`src/rtl/lms_weight_update_n.sv`:
```
// Complex LMS weight-update engine: one channel per cycle through a
// shared complex multiplier, w_k <= sat(w_k + 2^-mu * e * conj(x_k)).
module lms_weight_update_n #(
  parameter int N_CH = 4,
  parameter int W    = 18,
  parameter int FRAC = 15
) (
  input  logic              clk,
  input  logic              rst,
  input  logic              in_valid,
  output logic              in_ready,
  input  logic [N_CH*W-1:0] x_i,
  input  logic [N_CH*W-1:0] x_q,
  input  logic [W-1:0]      e_i,
  input  logic [W-1:0]      e_q,
  input  logic [4:0]        mu_shift,
  input  logic              freeze,
  output logic              out_valid,
  output logic [N_CH*W-1:0] w_i,
  output logic [N_CH*W-1:0] w_q,
  output logic              sat_flag
);

  localparam int CW = (N_CH > 1) ? $clog2(N_CH) : 1;
  localparam int PW = 2*W + 2;
  localparam logic [CW-1:0] LAST = CW'(N_CH - 1);
  localparam logic signed [PW-1:0] SMAX =
    PW'((64'sd1 <<< (W - 1)) - 64'sd1);
  localparam logic signed [PW-1:0] SMIN = ~SMAX;
  localparam logic signed [W-1:0] ONE = W'(64'sd1 <<< FRAC);

  typedef enum logic [1:0] {
    IDLE,
    UPDATE,
    DONE
  } state_t;

  state_t state, state_nx;
  logic [CW-1:0] ch;
  logic [N_CH*W-1:0] xi_r, xq_r;
  logic signed [W-1:0] ei_r, eq_r;
  logic [4:0] mu_r, mu_c;
  logic frz_r, acc, accept;
  logic signed [W-1:0] wi [N_CH];
  logic signed [W-1:0] wq [N_CH];

  assign in_ready = (state == IDLE) && !out_valid;
  assign accept   = in_valid && in_ready;
  assign mu_c     = (mu_shift > 5'd16) ? 5'd16 : mu_shift;

  always_comb begin
    state_nx = state;
    unique case (state)
      IDLE:    if (accept) state_nx = UPDATE;
      UPDATE:  if (ch == LAST) state_nx = DONE;
      DONE:    state_nx = IDLE;
      default: state_nx = IDLE;
    endcase
  end

  // Shared complex multiply for the selected channel
  logic signed [W-1:0] xs_i, xs_q, wc_i, wc_q;
  logic signed [PW-1:0] ei_x, eq_x, xi_x, xq_x;
  logic signed [PW-1:0] p_re, p_im, s_re, s_im;
  logic [6:0] sh;
  logic ovf_re, unf_re, ovf_im, unf_im, sat_now;
  logic signed [W-1:0] nw_i, nw_q;

  assign xs_i = $signed(xi_r[int'(ch)*W +: W]);
  assign xs_q = $signed(xq_r[int'(ch)*W +: W]);
  assign wc_i = wi[ch];
  assign wc_q = wq[ch];
  assign ei_x = PW'(ei_r);
  assign eq_x = PW'(eq_r);
  assign xi_x = PW'(xs_i);
  assign xq_x = PW'(xs_q);
  assign p_re = ei_x * xi_x + eq_x * xq_x;
  assign p_im = eq_x * xi_x - ei_x * xq_x;
  assign sh   = 7'(FRAC) + {2'b00, mu_r};
  assign s_re = PW'(wc_i) + (p_re >>> sh);
  assign s_im = PW'(wc_q) + (p_im >>> sh);
  assign ovf_re = s_re > SMAX;
  assign unf_re = s_re < SMIN;
  assign ovf_im = s_im > SMAX;
  assign unf_im = s_im < SMIN;
  assign sat_now = ovf_re | unf_re | ovf_im | unf_im;
  assign nw_i = ovf_re ? W'(SMAX) : unf_re ? W'(SMIN) : W'(s_re);
  assign nw_q = ovf_im ? W'(SMAX) : unf_im ? W'(SMIN) : W'(s_im);

  always_ff @(posedge clk) begin
    if (rst) begin
      state     <= IDLE;
      ch        <= '0;
      out_valid <= 1'b0;
      sat_flag  <= 1'b0;
      acc       <= 1'b0;
      xi_r      <= '0;
      xq_r      <= '0;
      ei_r      <= '0;
      eq_r      <= '0;
      mu_r      <= '0;
      frz_r     <= 1'b0;
      for (int k = 0; k < N_CH; k++) begin
        wi[k] <= (k == 0) ? ONE : '0;
        wq[k] <= '0;
      end
    end else begin
      state     <= state_nx;
      out_valid <= (state == DONE);
      sat_flag  <= (state == DONE) && acc;
      if (accept) begin
        xi_r  <= x_i;
        xq_r  <= x_q;
        ei_r  <= $signed(e_i);
        eq_r  <= $signed(e_q);
        mu_r  <= mu_c;
        frz_r <= freeze;
        acc   <= 1'b0;
        ch    <= '0;
      end
      if (state == UPDATE) begin
        ch <= ch + 1'b1;
        if (!frz_r) begin
          wi[ch] <= nw_i;
          wq[ch] <= nw_q;
          if (sat_now) acc <= 1'b1;
        end
      end
    end
  end

  for (genvar k = 0; k < N_CH; k++) begin : g_pack
    assign w_i[k*W +: W] = wi[k];
    assign w_q[k*W +: W] = wq[k];
  end

endmodule

```
`config.mk`:
```
export PLATFORM = ihp-sg13g2
export DESIGN_NAME = lms_weight_update_n
export DESIGN_NICKNAME = d
export VERILOG_FILES = /design/src/rtl/lms_weight_update_n.sv
export SDC_FILE = /design/constraint.sdc
export NUM_CORES = 2
export LEC_CHECK = 0
export BUFFER_PORTS_ARGS = -buffer_cell sg13g2_buf_2
export CAP_MARGIN = 20
export CORE_ASPECT_RATIO = 1.4
export CORE_MARGIN = 20
export CORE_UTILIZATION = 52
export CTS_BUF_LIST = sg13g2_buf_8
export CTS_CLUSTER_DIAMETER = 80
export DETAILED_ROUTE_END_ITERATION = 8
export HOLD_SLACK_MARGIN = 0.05
export MAX_ROUTING_LAYER = Metal4
export PLACE_DENSITY = 0.75
export SYNTH_ARGS = -nofsm -noshare
export SYNTH_HDL_FRONTEND = slang
export SYNTH_SLANG_ARGS = --single-unit
export TNS_END_PERCENT = 20
```
`constraint.sdc`:
```
create_clock -name clk -period 23.5 [get_ports clk]
set_input_delay 4.7 -clock clk [delete_from_list [all_inputs] [get_ports clk]]
set_output_delay 4.7 -clock clk [all_outputs]
set_load 0.01 [all_outputs]
```
`ihp-sg13g2_excerpts/config.mk`:
```
# Excerpt of ihp-sg13g2/config.mk
# The design's config.mk overrides what is set with ?=.
export DONT_USE_CELLS += \
sg13g2_lgcp_1 \
sg13g2_sighold \
sg13g2_slgcp_1 \
sg13g2_dfrbp_2
export IO_PLACER_V ?= Metal2
export IO_PLACER_H ?= Metal3
export MIN_ROUTING_LAYER    ?= Metal2
export MAX_ROUTING_LAYER    ?= Metal5
```
`ihp-sg13g2_excerpts/tech.lef`:
```
# Excerpt of ihp-sg13g2/lef/sg13g2_tech.lef
LAYER Metal2
  TYPE ROUTING ;
  DIRECTION VERTICAL ;
  PITCH 0.48 ;
  WIDTH 0.20 ;
END Metal2
LAYER Metal3
  TYPE ROUTING ;
  DIRECTION HORIZONTAL ;
  PITCH 0.42 ;
  WIDTH 0.20 ;
END Metal3
LAYER Metal4
  TYPE ROUTING ;
  DIRECTION VERTICAL ;
  PITCH 0.48 ;
  WIDTH 0.20 ;
END Metal4
LAYER Metal5
  TYPE ROUTING ;
  DIRECTION HORIZONTAL ;
  PITCH 0.42 ;
  WIDTH 0.20 ;
END Metal5
# Excerpt of ihp-sg13g2/lef/sg13g2_stdcell.lef
SITE CoreSite
  CLASS CORE ;
  SIZE 0.48 BY 3.78 ;
END CoreSite
```
`ihp-sg13g2_excerpts/setRC.tcl`:
```
# Excerpt of ihp-sg13g2/setRC.tcl
# kohm/um and pF/um, for estimates until the routed wires are extracted.
set_layer_rc -layer Metal2 -resistance 2.53519E-03 -capacitance 1.69121E-04
set_layer_rc -layer Metal3 -resistance 1.54329E-03 -capacitance 1.82832E-04
set_layer_rc -layer Metal4 -resistance 6.31424E-04 -capacitance 1.66454E-04
set_layer_rc -layer Metal5 -resistance 6.84051E-04 -capacitance 8.57431E-05
set_wire_rc -signal -resistance 2.07259E-03 -capacitance 1.73072E-04
set_wire_rc -clock -resistance 2.48603E-03 -capacitance 1.44812E-04
```
`ihp-sg13g2_excerpts/cells.lib`:
```
/* Excerpt of the cell library that the flow read, with its values unchanged. It holds, for a
   selection of cell families, the type with the most total area after synthesis. Some cells of the
   worst setup path after synthesis are included. Delay tables are given for some arcs of that path,
   cut to the rows and columns near its slews and loads. Of an arc's conditions, only those that set
   its delay on the path are kept. Further tables are examples, with their first few index points
   only. Everything else is left out. */
/* ihp-sg13g2/lib/sg13g2_stdcell_typ_1p20V_25C.lib */
library (sg13g2_stdcell_typ_1p20V_25C) {
  delay_model : table_lookup;
  capacitive_load_unit (1,pf);
  leakage_power_unit : "1pW";
  time_unit : "1ns";
  voltage_unit : "1V";
  input_threshold_pct_fall : 50;
  input_threshold_pct_rise : 50;
  nom_temperature : 25;
  nom_voltage : 1.2;
  output_threshold_pct_fall : 50;
  output_threshold_pct_rise : 50;
  slew_lower_threshold_pct_fall : 20;
  slew_lower_threshold_pct_rise : 20;
  slew_upper_threshold_pct_fall : 80;
  slew_upper_threshold_pct_rise : 80;
  operating_conditions (sg13g2_stdcell_typ_1p20V_25C) {
    process : 1;
    temperature : 25;
    voltage : 1.2;
  }
  power_lut_template (POWER_7x7ds1) {
    variable_1 : input_transition_time;
    variable_2 : total_output_net_capacitance;
  }
  lu_table_template (TIMING_DELAY_7x7ds1) {
    variable_1 : input_net_transition;
    variable_2 : total_output_net_capacitance;
  }
  cell (sg13g2_a22oi_1) {
    area : 10.8486;
    pin (Y) {
      direction : "output";
      function : "!((A1*A2)+(B1*B2))";
      max_capacitance : 0.3;
      timing () {
        related_pin : "A1";
        timing_sense : negative_unate;
        timing_type : combinational;
        when : "(A2 * B1)";
        cell_rise (TIMING_DELAY_7x7ds1) {
          index_1 ("0.0186, 0.0966, 0.174");
          index_2 ("0.001, 0.0234");
          values ( \
            "0.0540753, 0.18555", \
            "0.082028, 0.218856", \
            "0.0986505, 0.246579" \
          );
        }
      }
    }
    pin (A1) {
      direction : "input";
      capacitance : 0.00310361;
    }
    pin (A2) {
      direction : "input";
      capacitance : 0.00309569;
    }
    pin (B1) {
      direction : "input";
      capacitance : 0.00303787;
    }
    pin (B2) {
      direction : "input";
      capacitance : 0.00301539;
    }
  }
  cell (sg13g2_and2_1) {
    area : 9.072;
    pin (X) {
      direction : "output";
      function : "(A*B)";
      max_capacitance : 0.3;
      timing () {
        related_pin : "A";
        timing_sense : positive_unate;
        timing_type : combinational;
        cell_rise (TIMING_DELAY_7x7ds1) {
          index_1 ("0.0186, 0.0966");
          index_2 ("0.001, 0.0234, 0.039");
          values ( \
            "0.0662975, 0.135082, 0.178785", \
            "0.0984872, 0.168245, 0.211872" \
          );
        }
      }
    }
    pin (A) {
      direction : "input";
      capacitance : 0.00254256;
    }
    pin (B) {
      direction : "input";
      capacitance : 0.00253612;
    }
  }
  cell (sg13g2_buf_16) {
    area : 45.36;
    pin (X) {
      direction : "output";
      function : "A";
      max_capacitance : 4.8;
      timing () {
        related_pin : "A";
        timing_sense : positive_unate;
        timing_type : combinational;
        cell_rise (TIMING_DELAY_7x7ds1) {
          index_1 ("0.0186, 0.0966");
          index_2 ("0.001, 0.3744, 0.624");
          values ( \
            "0.0559696, 0.129942, 0.174003", \
            "0.09361, 0.168776, 0.212744" \
          );
        }
      }
    }
    pin (A) {
      direction : "input";
      capacitance : 0.0170499;
    }
  }
  cell (sg13g2_dfrbpq_1) {
    area : 48.9888;
    cell_leakage_power : 510.516;
    pin (Q) {
      direction : "output";
      function : "IQ";
      max_capacitance : 0.3;
      timing () {
        related_pin : "CLK";
        timing_sense : non_unate;
        timing_type : rising_edge;
        cell_rise (TIMING_DELAY_7x7ds1) {
          index_1 ("0.0186, 0.0966, 0.174");
          index_2 ("0.001, 0.0234, 0.039");
          values ( \
            "0.156312, 0.221556, 0.264872", \
            "0.193883, 0.259702, 0.303134", \
            "0.219552, 0.28525, 0.328671" \
          );
        }
      }
    }
    pin (CLK) {
      direction : "input";
      capacitance : 0.00276968;
    }
    pin (D) {
      direction : "input";
      capacitance : 0.00141962;
    }
    pin (RESET_B) {
      direction : "input";
      capacitance : 0.00508666;
    }
    ff (IQ,IQN) {
      clear : "RESET_B'";
      clocked_on : "CLK";
      next_state : "D";
    }
  }
  cell (sg13g2_nand2_1) {
    area : 7.2576;
    cell_leakage_power : 81.2456;
    pin (Y) {
      direction : "output";
      function : "!(A*B)";
      max_capacitance : 0.3;
      internal_power () {
        related_pin : "B";
        rise_power (POWER_7x7ds1) {
          index_1 ("0.0186, 0.0966, 0.174");
          index_2 ("0.001, 0.0234");
          values ( \
            "0.00191815, 0.00206323", \
            "0.00176814, 0.00192937", \
            "0.00188254, 0.00186873" \
          );
        }
      }
    }
    pin (A) {
      direction : "input";
      capacitance : 0.00288593;
    }
    pin (B) {
      direction : "input";
      capacitance : 0.00297812;
    }
  }
  cell (sg13g2_xnor2_1) {
    area : 14.5152;
    cell_leakage_power : 194.767;
    pin (Y) {
      direction : "output";
      function : "!(A^B)";
      max_capacitance : 0.3;
      internal_power () {
        related_pin : "B";
        rise_power (POWER_7x7ds1) {
          index_1 ("0.0186, 0.0966");
          index_2 ("0.001, 0.0234, 0.039");
          values ( \
            "0.00795466, 0.0079216, 0.00774113", \
            "0.00761747, 0.00777512, 0.00773681" \
          );
        }
      }
    }
    pin (A) {
      direction : "input";
      capacitance : 0.00562179;
    }
    pin (B) {
      direction : "input";
      capacitance : 0.00508831;
    }
  }
  cell (sg13g2_xor2_1) {
    area : 14.5152;
    pin (X) {
      direction : "output";
      function : "(A^B)";
      max_capacitance : 0.3;
      timing () {
        related_pin : "B";
        timing_sense : positive_unate;
        timing_type : combinational;
        when : "!A";
        cell_rise (TIMING_DELAY_7x7ds1) {
          index_1 ("0.0966, 0.174");
          index_2 ("0.001, 0.0234, 0.039");
          values ( \
            "0.106176, 0.236836, 0.326459", \
            "0.127468, 0.258204, 0.347816" \
          );
        }
      }
    }
    pin (A) {
      direction : "input";
      capacitance : 0.00574527;
    }
    pin (B) {
      direction : "input";
      capacitance : 0.00513561;
    }
  }
}
```
**Cells and area after synthesis, for the excerpt's cell types**

Instances and area:

| cell | number | area (um2) |
|---|---|---|
| xnor2_1 | 2028 | 29436.8 |
| nand2_1 | 2326 | 16881.2 |
| dfrbpq_1 | 339 | 16607.2 |
| a22oi_1 | 1099 | 11922.6 |
| xor2_1 | 680 | 9870.3 |
| and2_1 | 422 | 3828.4 |
| buf_16 | 10 | 453.6 |
| types not in the excerpt (37) | 11701 | 115923.8 |
| all cells | 18605 | 204924.0 |

**Worst setup path after synthesis, arc by arc**

OpenSTA, ideal clock, no wires.

- Path type: flip-flop to flip-flop
- Launch clock arrival: 0.0000 ns

Arcs:

| cell | arc | edges | slew at the input (ns) | fanout | load (pF) | arc delay (ns) | arrival at the output (ns) |
|---|---|---|---|---|---|---|---|
| dfrbpq_1 | CLK->Q | rise->rise | 0.0000 | 1 | 0.0173 | 0.1948 | 0.1948 |
| buf_16 | A->X | rise->rise | 0.0798 | 5 | 0.0500 | 0.0954 | 0.2902 |
| buf_16 | A->X | rise->rise | 0.0290 | 10 | 0.0713 | 0.0749 | 0.3651 |
| buf_8 | A->X | rise->rise | 0.0320 | 10 | 0.0546 | 0.0834 | 0.4485 |
| mux2_1 | S->X | rise->fall | 0.0408 | 1 | 0.0026 | 0.1528 | 0.6012 |
| buf_2 | A->X | fall->fall | 0.0344 | 3 | 0.0098 | 0.0803 | 0.6815 |
| buf_4 | A->X | fall->fall | 0.0290 | 10 | 0.0302 | 0.0877 | 0.7692 |
| a22oi_1 | A1->Y | fall->rise | 0.0379 | 1 | 0.0023 | 0.0687 | 0.8379 |
| buf_1 | A->X | rise->rise | 0.0618 | 3 | 0.0122 | 0.1011 | 0.9390 |
| xor2_1 | A->X | rise->rise | 0.0603 | 2 | 0.0103 | 0.1471 | 1.0861 |
| xor2_1 | B->X | rise->rise | 0.1146 | 5 | 0.0145 | 0.1900 | 1.2761 |
| or3_1 | A->X | rise->rise | 0.1494 | 1 | 0.0031 | 0.1310 | 1.4071 |
| [... 47 more ...] | n/a | n/a | n/a | n/a | n/a | n/a | n/a |
| a21o_1 | A2->X | fall->fall | 0.0415 | 2 | 0.0085 | 0.1314 | 6.6398 |
| a21o_2 | A1->X | fall->fall | 0.0436 | 2 | 0.0088 | 0.1391 | 6.7790 |
| a21oi_2 | A2->Y | fall->rise | 0.0394 | 1 | 0.0087 | 0.0813 | 6.8602 |
| buf_8 | A->X | rise->rise | 0.0633 | 9 | 0.0252 | 0.0871 | 6.9473 |
| and3_1 | A->X | rise->rise | 0.0280 | 1 | 0.0030 | 0.1007 | 7.0480 |
| a221oi_1 | A2->Y | rise->fall | 0.0325 | 2 | 0.0060 | 0.0835 | 7.1315 |
| o21ai_1 | A2->Y | fall->rise | 0.0826 | 1 | 0.0087 | 0.1387 | 7.2702 |
| buf_8 | A->X | rise->rise | 0.1277 | 8 | 0.0290 | 0.1148 | 7.3850 |
| and2_1 | A->X | rise->rise | 0.0328 | 1 | 0.0039 | 0.0810 | 7.4660 |
| buf_4 | A->X | rise->rise | 0.0303 | 4 | 0.0182 | 0.0912 | 7.5571 |
| buf_8 | A->X | rise->rise | 0.0359 | 10 | 0.0315 | 0.0762 | 7.6333 |
| a22oi_1 | A2->Y | rise->fall | 0.0298 | 1 | 0.0014 | 0.0546 | 7.6879 |

- Arrival: 7.6879 ns
- Required time: 23.3682 ns
- Setup slack: 15.6803 ns

==> impl_metrics.json <==
{
  "io_buffer_count": 335,
  "detail-route-antenna-nets": 0,
  "clockRootBuffer": "buf_8",
  "cts_setup_buffers": 0,
  "htreeDepth": 3,
  "dr.first_iter.drc_count": 17490,
  "fmax_mhz": 76.74,
  "cp_slowest_cell": "o21ai_1",
  "path_clk_slew_ns": 0.04,
  "crit_type": "flip-flop to flip-flop",
  "netlist_instances": 18610,
  "post-synth-top-area-fraction": 0.1436,
  "drive_above_1_share": 0.02857,
  "swShare": 0.5916,
  "yosys_warnings": 1,
  "cp_num_buf_inv": 12,
  "p_int_mw": 3.338,
  "hold_violations": 0,
  "finalSetupViolCount": 0,
  "p_sw_mw": 4.855,
  "rsz0062_at_grt": "no",
  "critPathRequiredTime_ns": 23.75,
  "synth_ff_type": "dfrbpq_1",
  "vdd_drop_max_v": 0.005155,
  "first_pass_iters": 9,
  "drcViolationCount": 21,
  "powerDensity_mw_per_mm2": 43.34,
  "cp.arrival_ns": 13.28,
  "dieArea_mm2": 0.4467,
  "cts.sinks": 339,
  "postCtsResizedCells": 0,
  "timing.final.crit_period_ns": 13.03,
  "syn_avg_cell_area_um2": 11.02,
  "power_mw": 8.207,
  "critPathMaxFanout": 8,
  "startpoint": "ch[0]$_SDFFE_PP0P_",
  "slew_violations": 0,
  "final_nets": 17370,
  "dpl_worst_slack_ns": 10.91,
  "clock_skew_ns": 0.07624,
  "track_usage": 0.2461,
  "cts_tree": "built",
  "grt_pass1_wl_um": 913700,
  "fin_crit_sh": 0.5545,
  "numCtsBuffers": 55,
  "timing.final.ws_setup_ns": 10.47,
  "p_comb_frac": 0.848,
  "crit_end": "wq[2][12]$_SDFFCE_PN0P_",
  "die_y_um": 782.9,
  "ys_seq_area_frac": 0.08104,
  "maxCapViolations": 0,
  "rows": 195,
  "die_width_um": 570.6,
  "worstSetupStartpointType": "flip-flop",
  "power_frac_clock": 0.044,
  "hp-start": "state[0]$_SDFFE_PP0P_",
  "cp.depth": 59,
  "synth_area_leaders": "xnor2_1 14%, nand2_1 8.2%, dfrbpq_1 8.1%, buf_1 7.5%, o21ai_1 7.2%",
  "tightestPinTransition_ns": 1.245,
  "grt_antenna_before_repair": 0,
  "leakage_nw": 13160,
  "relSlewSlack": 0.5037,
  "ff2ff_setup_slack_ns": 10.47,
  "core_area_mm2": 0.3910,
  "wl_per_cell_um": 38.09,
  "reg2reg_depth": 59,
  "utilization": 0.4844,
  "ys_ff_latch": 339,
  "status": "finished, violations left",
  "vias": 133600,
  "drv_fanout": 1,
  "synth_cell_types": 44,
  "violations": "design-rule violations, max-fanout violations",
  "gp_congestion": 0.9238,
  "overflow": 0,
  "clk_path_buf_depth": 3,
  "r2r_end": "wq[2][12]$_SDFFCE_PN0P_",
  "wl_um": 654700,
  "hold_buffers": 0,
  "fin_tns_setup_ns": 0,
  "grt_pass1_vias": 113500,
  "area_growth_syn_to_layout_pct": -7.606,
  "tap_cells": 0,
  "cp_common_cell": "o21ai_1",
  "dpl.hpwl_um": 545000,
  "cpPeakStageDelay_ns": 0.51,
  "r2r_start": "ch[0]$_SDFFE_PP0P_",
  "synth_top_area_cell": "xnor2_1",
  "grt_max_degree": 9,
  "initial_utilization": 0.5243,
  "vias_per_cell": 7.770,
  "synth_area_mm2": 0.2050,
  "clk_latency_ns": 0.44,
  "pin_count": 336,
  "min_path_type": "flip-flop to flip-flop",
  "seqPwrFrac": 0.108,
  "path_delay_family": "compound AO/OA/AOI/OAI gates",
  "cp-end-kind": "flip-flop"
}
## placed cells by master, fill, tap and decap left out, types with 328 or more instances in the layout
master    netlist  routed
nand2_1      2326    2326
xnor2_1      2028    2028
o21ai_1      1618    1618
a21oi_1      1302    1302
nor2_1       1184    1184
a22oi_1      1099    1099
buf_1        2108    1052
xor2_1        680     680
a21o_1        618     618
nand3_1       473     473
and2_1        422     422
inv_1         364     366
or2_1         365     365
nand2b_1      343     343
dfrbpq_1      339     339
tiehi           1     339
buf_2         541     337
nor3_1        328     328
## stage by stage
| stage | cells | hold slack [ns] | area, µm² |
|---|---|---|---|
| finish | 17190 | 0.2903 | 189400 |
| global route | 17190 | 0.2934 | 189400 |
| CTS | 17190 | 0.2840 | 189400 |
| detailed placement | 17120 | 0.2747 | 187900 |
| global placement | 17120 | 0.2714 | 187900 |
| floorplan | 18940 | 0.2546 | 207400 |
## layout make-up
cell class	instances	area [µm²]
fillers	24830	201600
clock buffers	60	1415
clock inverters	6	58.06
tie cells	339	2460
diodes	3	16.33
flip-flops and latches	339	16610
repair buffers	1389	10690
inverters	367	2003
multi-input cells	14690	156100
## kinds of logic (layout without fill, tap and decap cells)
family          after synthesis  count (layout)  share of synthesized area
simple gates               6708            6708                     0.2828
buf+inv                    3578            1822                     0.1573
flops                       339             339                    0.08104
mux                         337             337                    0.04028
compound gates             4934            4934                     0.2468
xor+xnor                   2708            2708                     0.1918
other cells                   1             342                 0.00003542
## registers in the layout, indices dropped and copies added, names as in the netlist, named ones only
register,count
acc,1
ch,2
ei_r,18
eq_r,18
frz_r,1
mu_r,5
out_valid,1
sat_flag,1
state,2
wi,72
wq,72
xi_r,72
xq_r,72
## worst reg2reg max path, delay by kind of cell (launching register included)
family                    cells  stage delay, ns
and+or+nand+nor              11            1.83
AOI/OAI and AO/OA            27            5.62
muxes                         3            0.63
xor gates and xnor gates      6            1.21
DFF                           1            0.25
buffers and inverters        12            3.35
## worst min path at each step
stage,end,slack (ns),cells past startpoint
3_3_place_gp,out_valid$_SDFF_PP0_,0.27,1
3_5_place_dp,out_valid$_SDFF_PP0_,0.27,1
4_1_cts,out_valid$_SDFF_PP0_,0.28,1
6_report,out_valid$_SDFF_PP0_,0.29,1
2_1_floorplan,sat_flag$_SDFF_PP0_,0.25,1
5_1_grt,out_valid$_SDFF_PP0_,0.29,1
## cells in the mapped netlist (364+ instances only)
library cell / count
inv_1: 364
xor2_1: 680
nand3_1: 473
o21ai_1: 1618
xnor2_1: 2028
a21oi_1: 1302
or2_1: 365
a21o_1: 618
buf_1: 2108
nor2_1: 1184
a22oi_1: 1099
buf_4: 377
buf_2: 541
and2_1: 422
nand2_1: 2326
## per-layer routing
metal   part of all wire  GRT usage  routed length, µm
Metal3              0.40     0.2603             264300
Metal2              0.39     0.4218             253600
Metal5                 0          -                  0
Metal4              0.21    0.05275             136800
## power groups by stage
stage	Clock (mW)	Combinational [mW]	Sequential [mW]
after detailed placement	0	6.70	0.889
final	0.360	6.96	0.884
after CTS	0.348	6.73	0.882
after floorplan	0	5.48	0.873
after global routing	0.372	7.52	0.886
after global placement	0	6.63	0.888
Power figures use the tool's default switching activity.
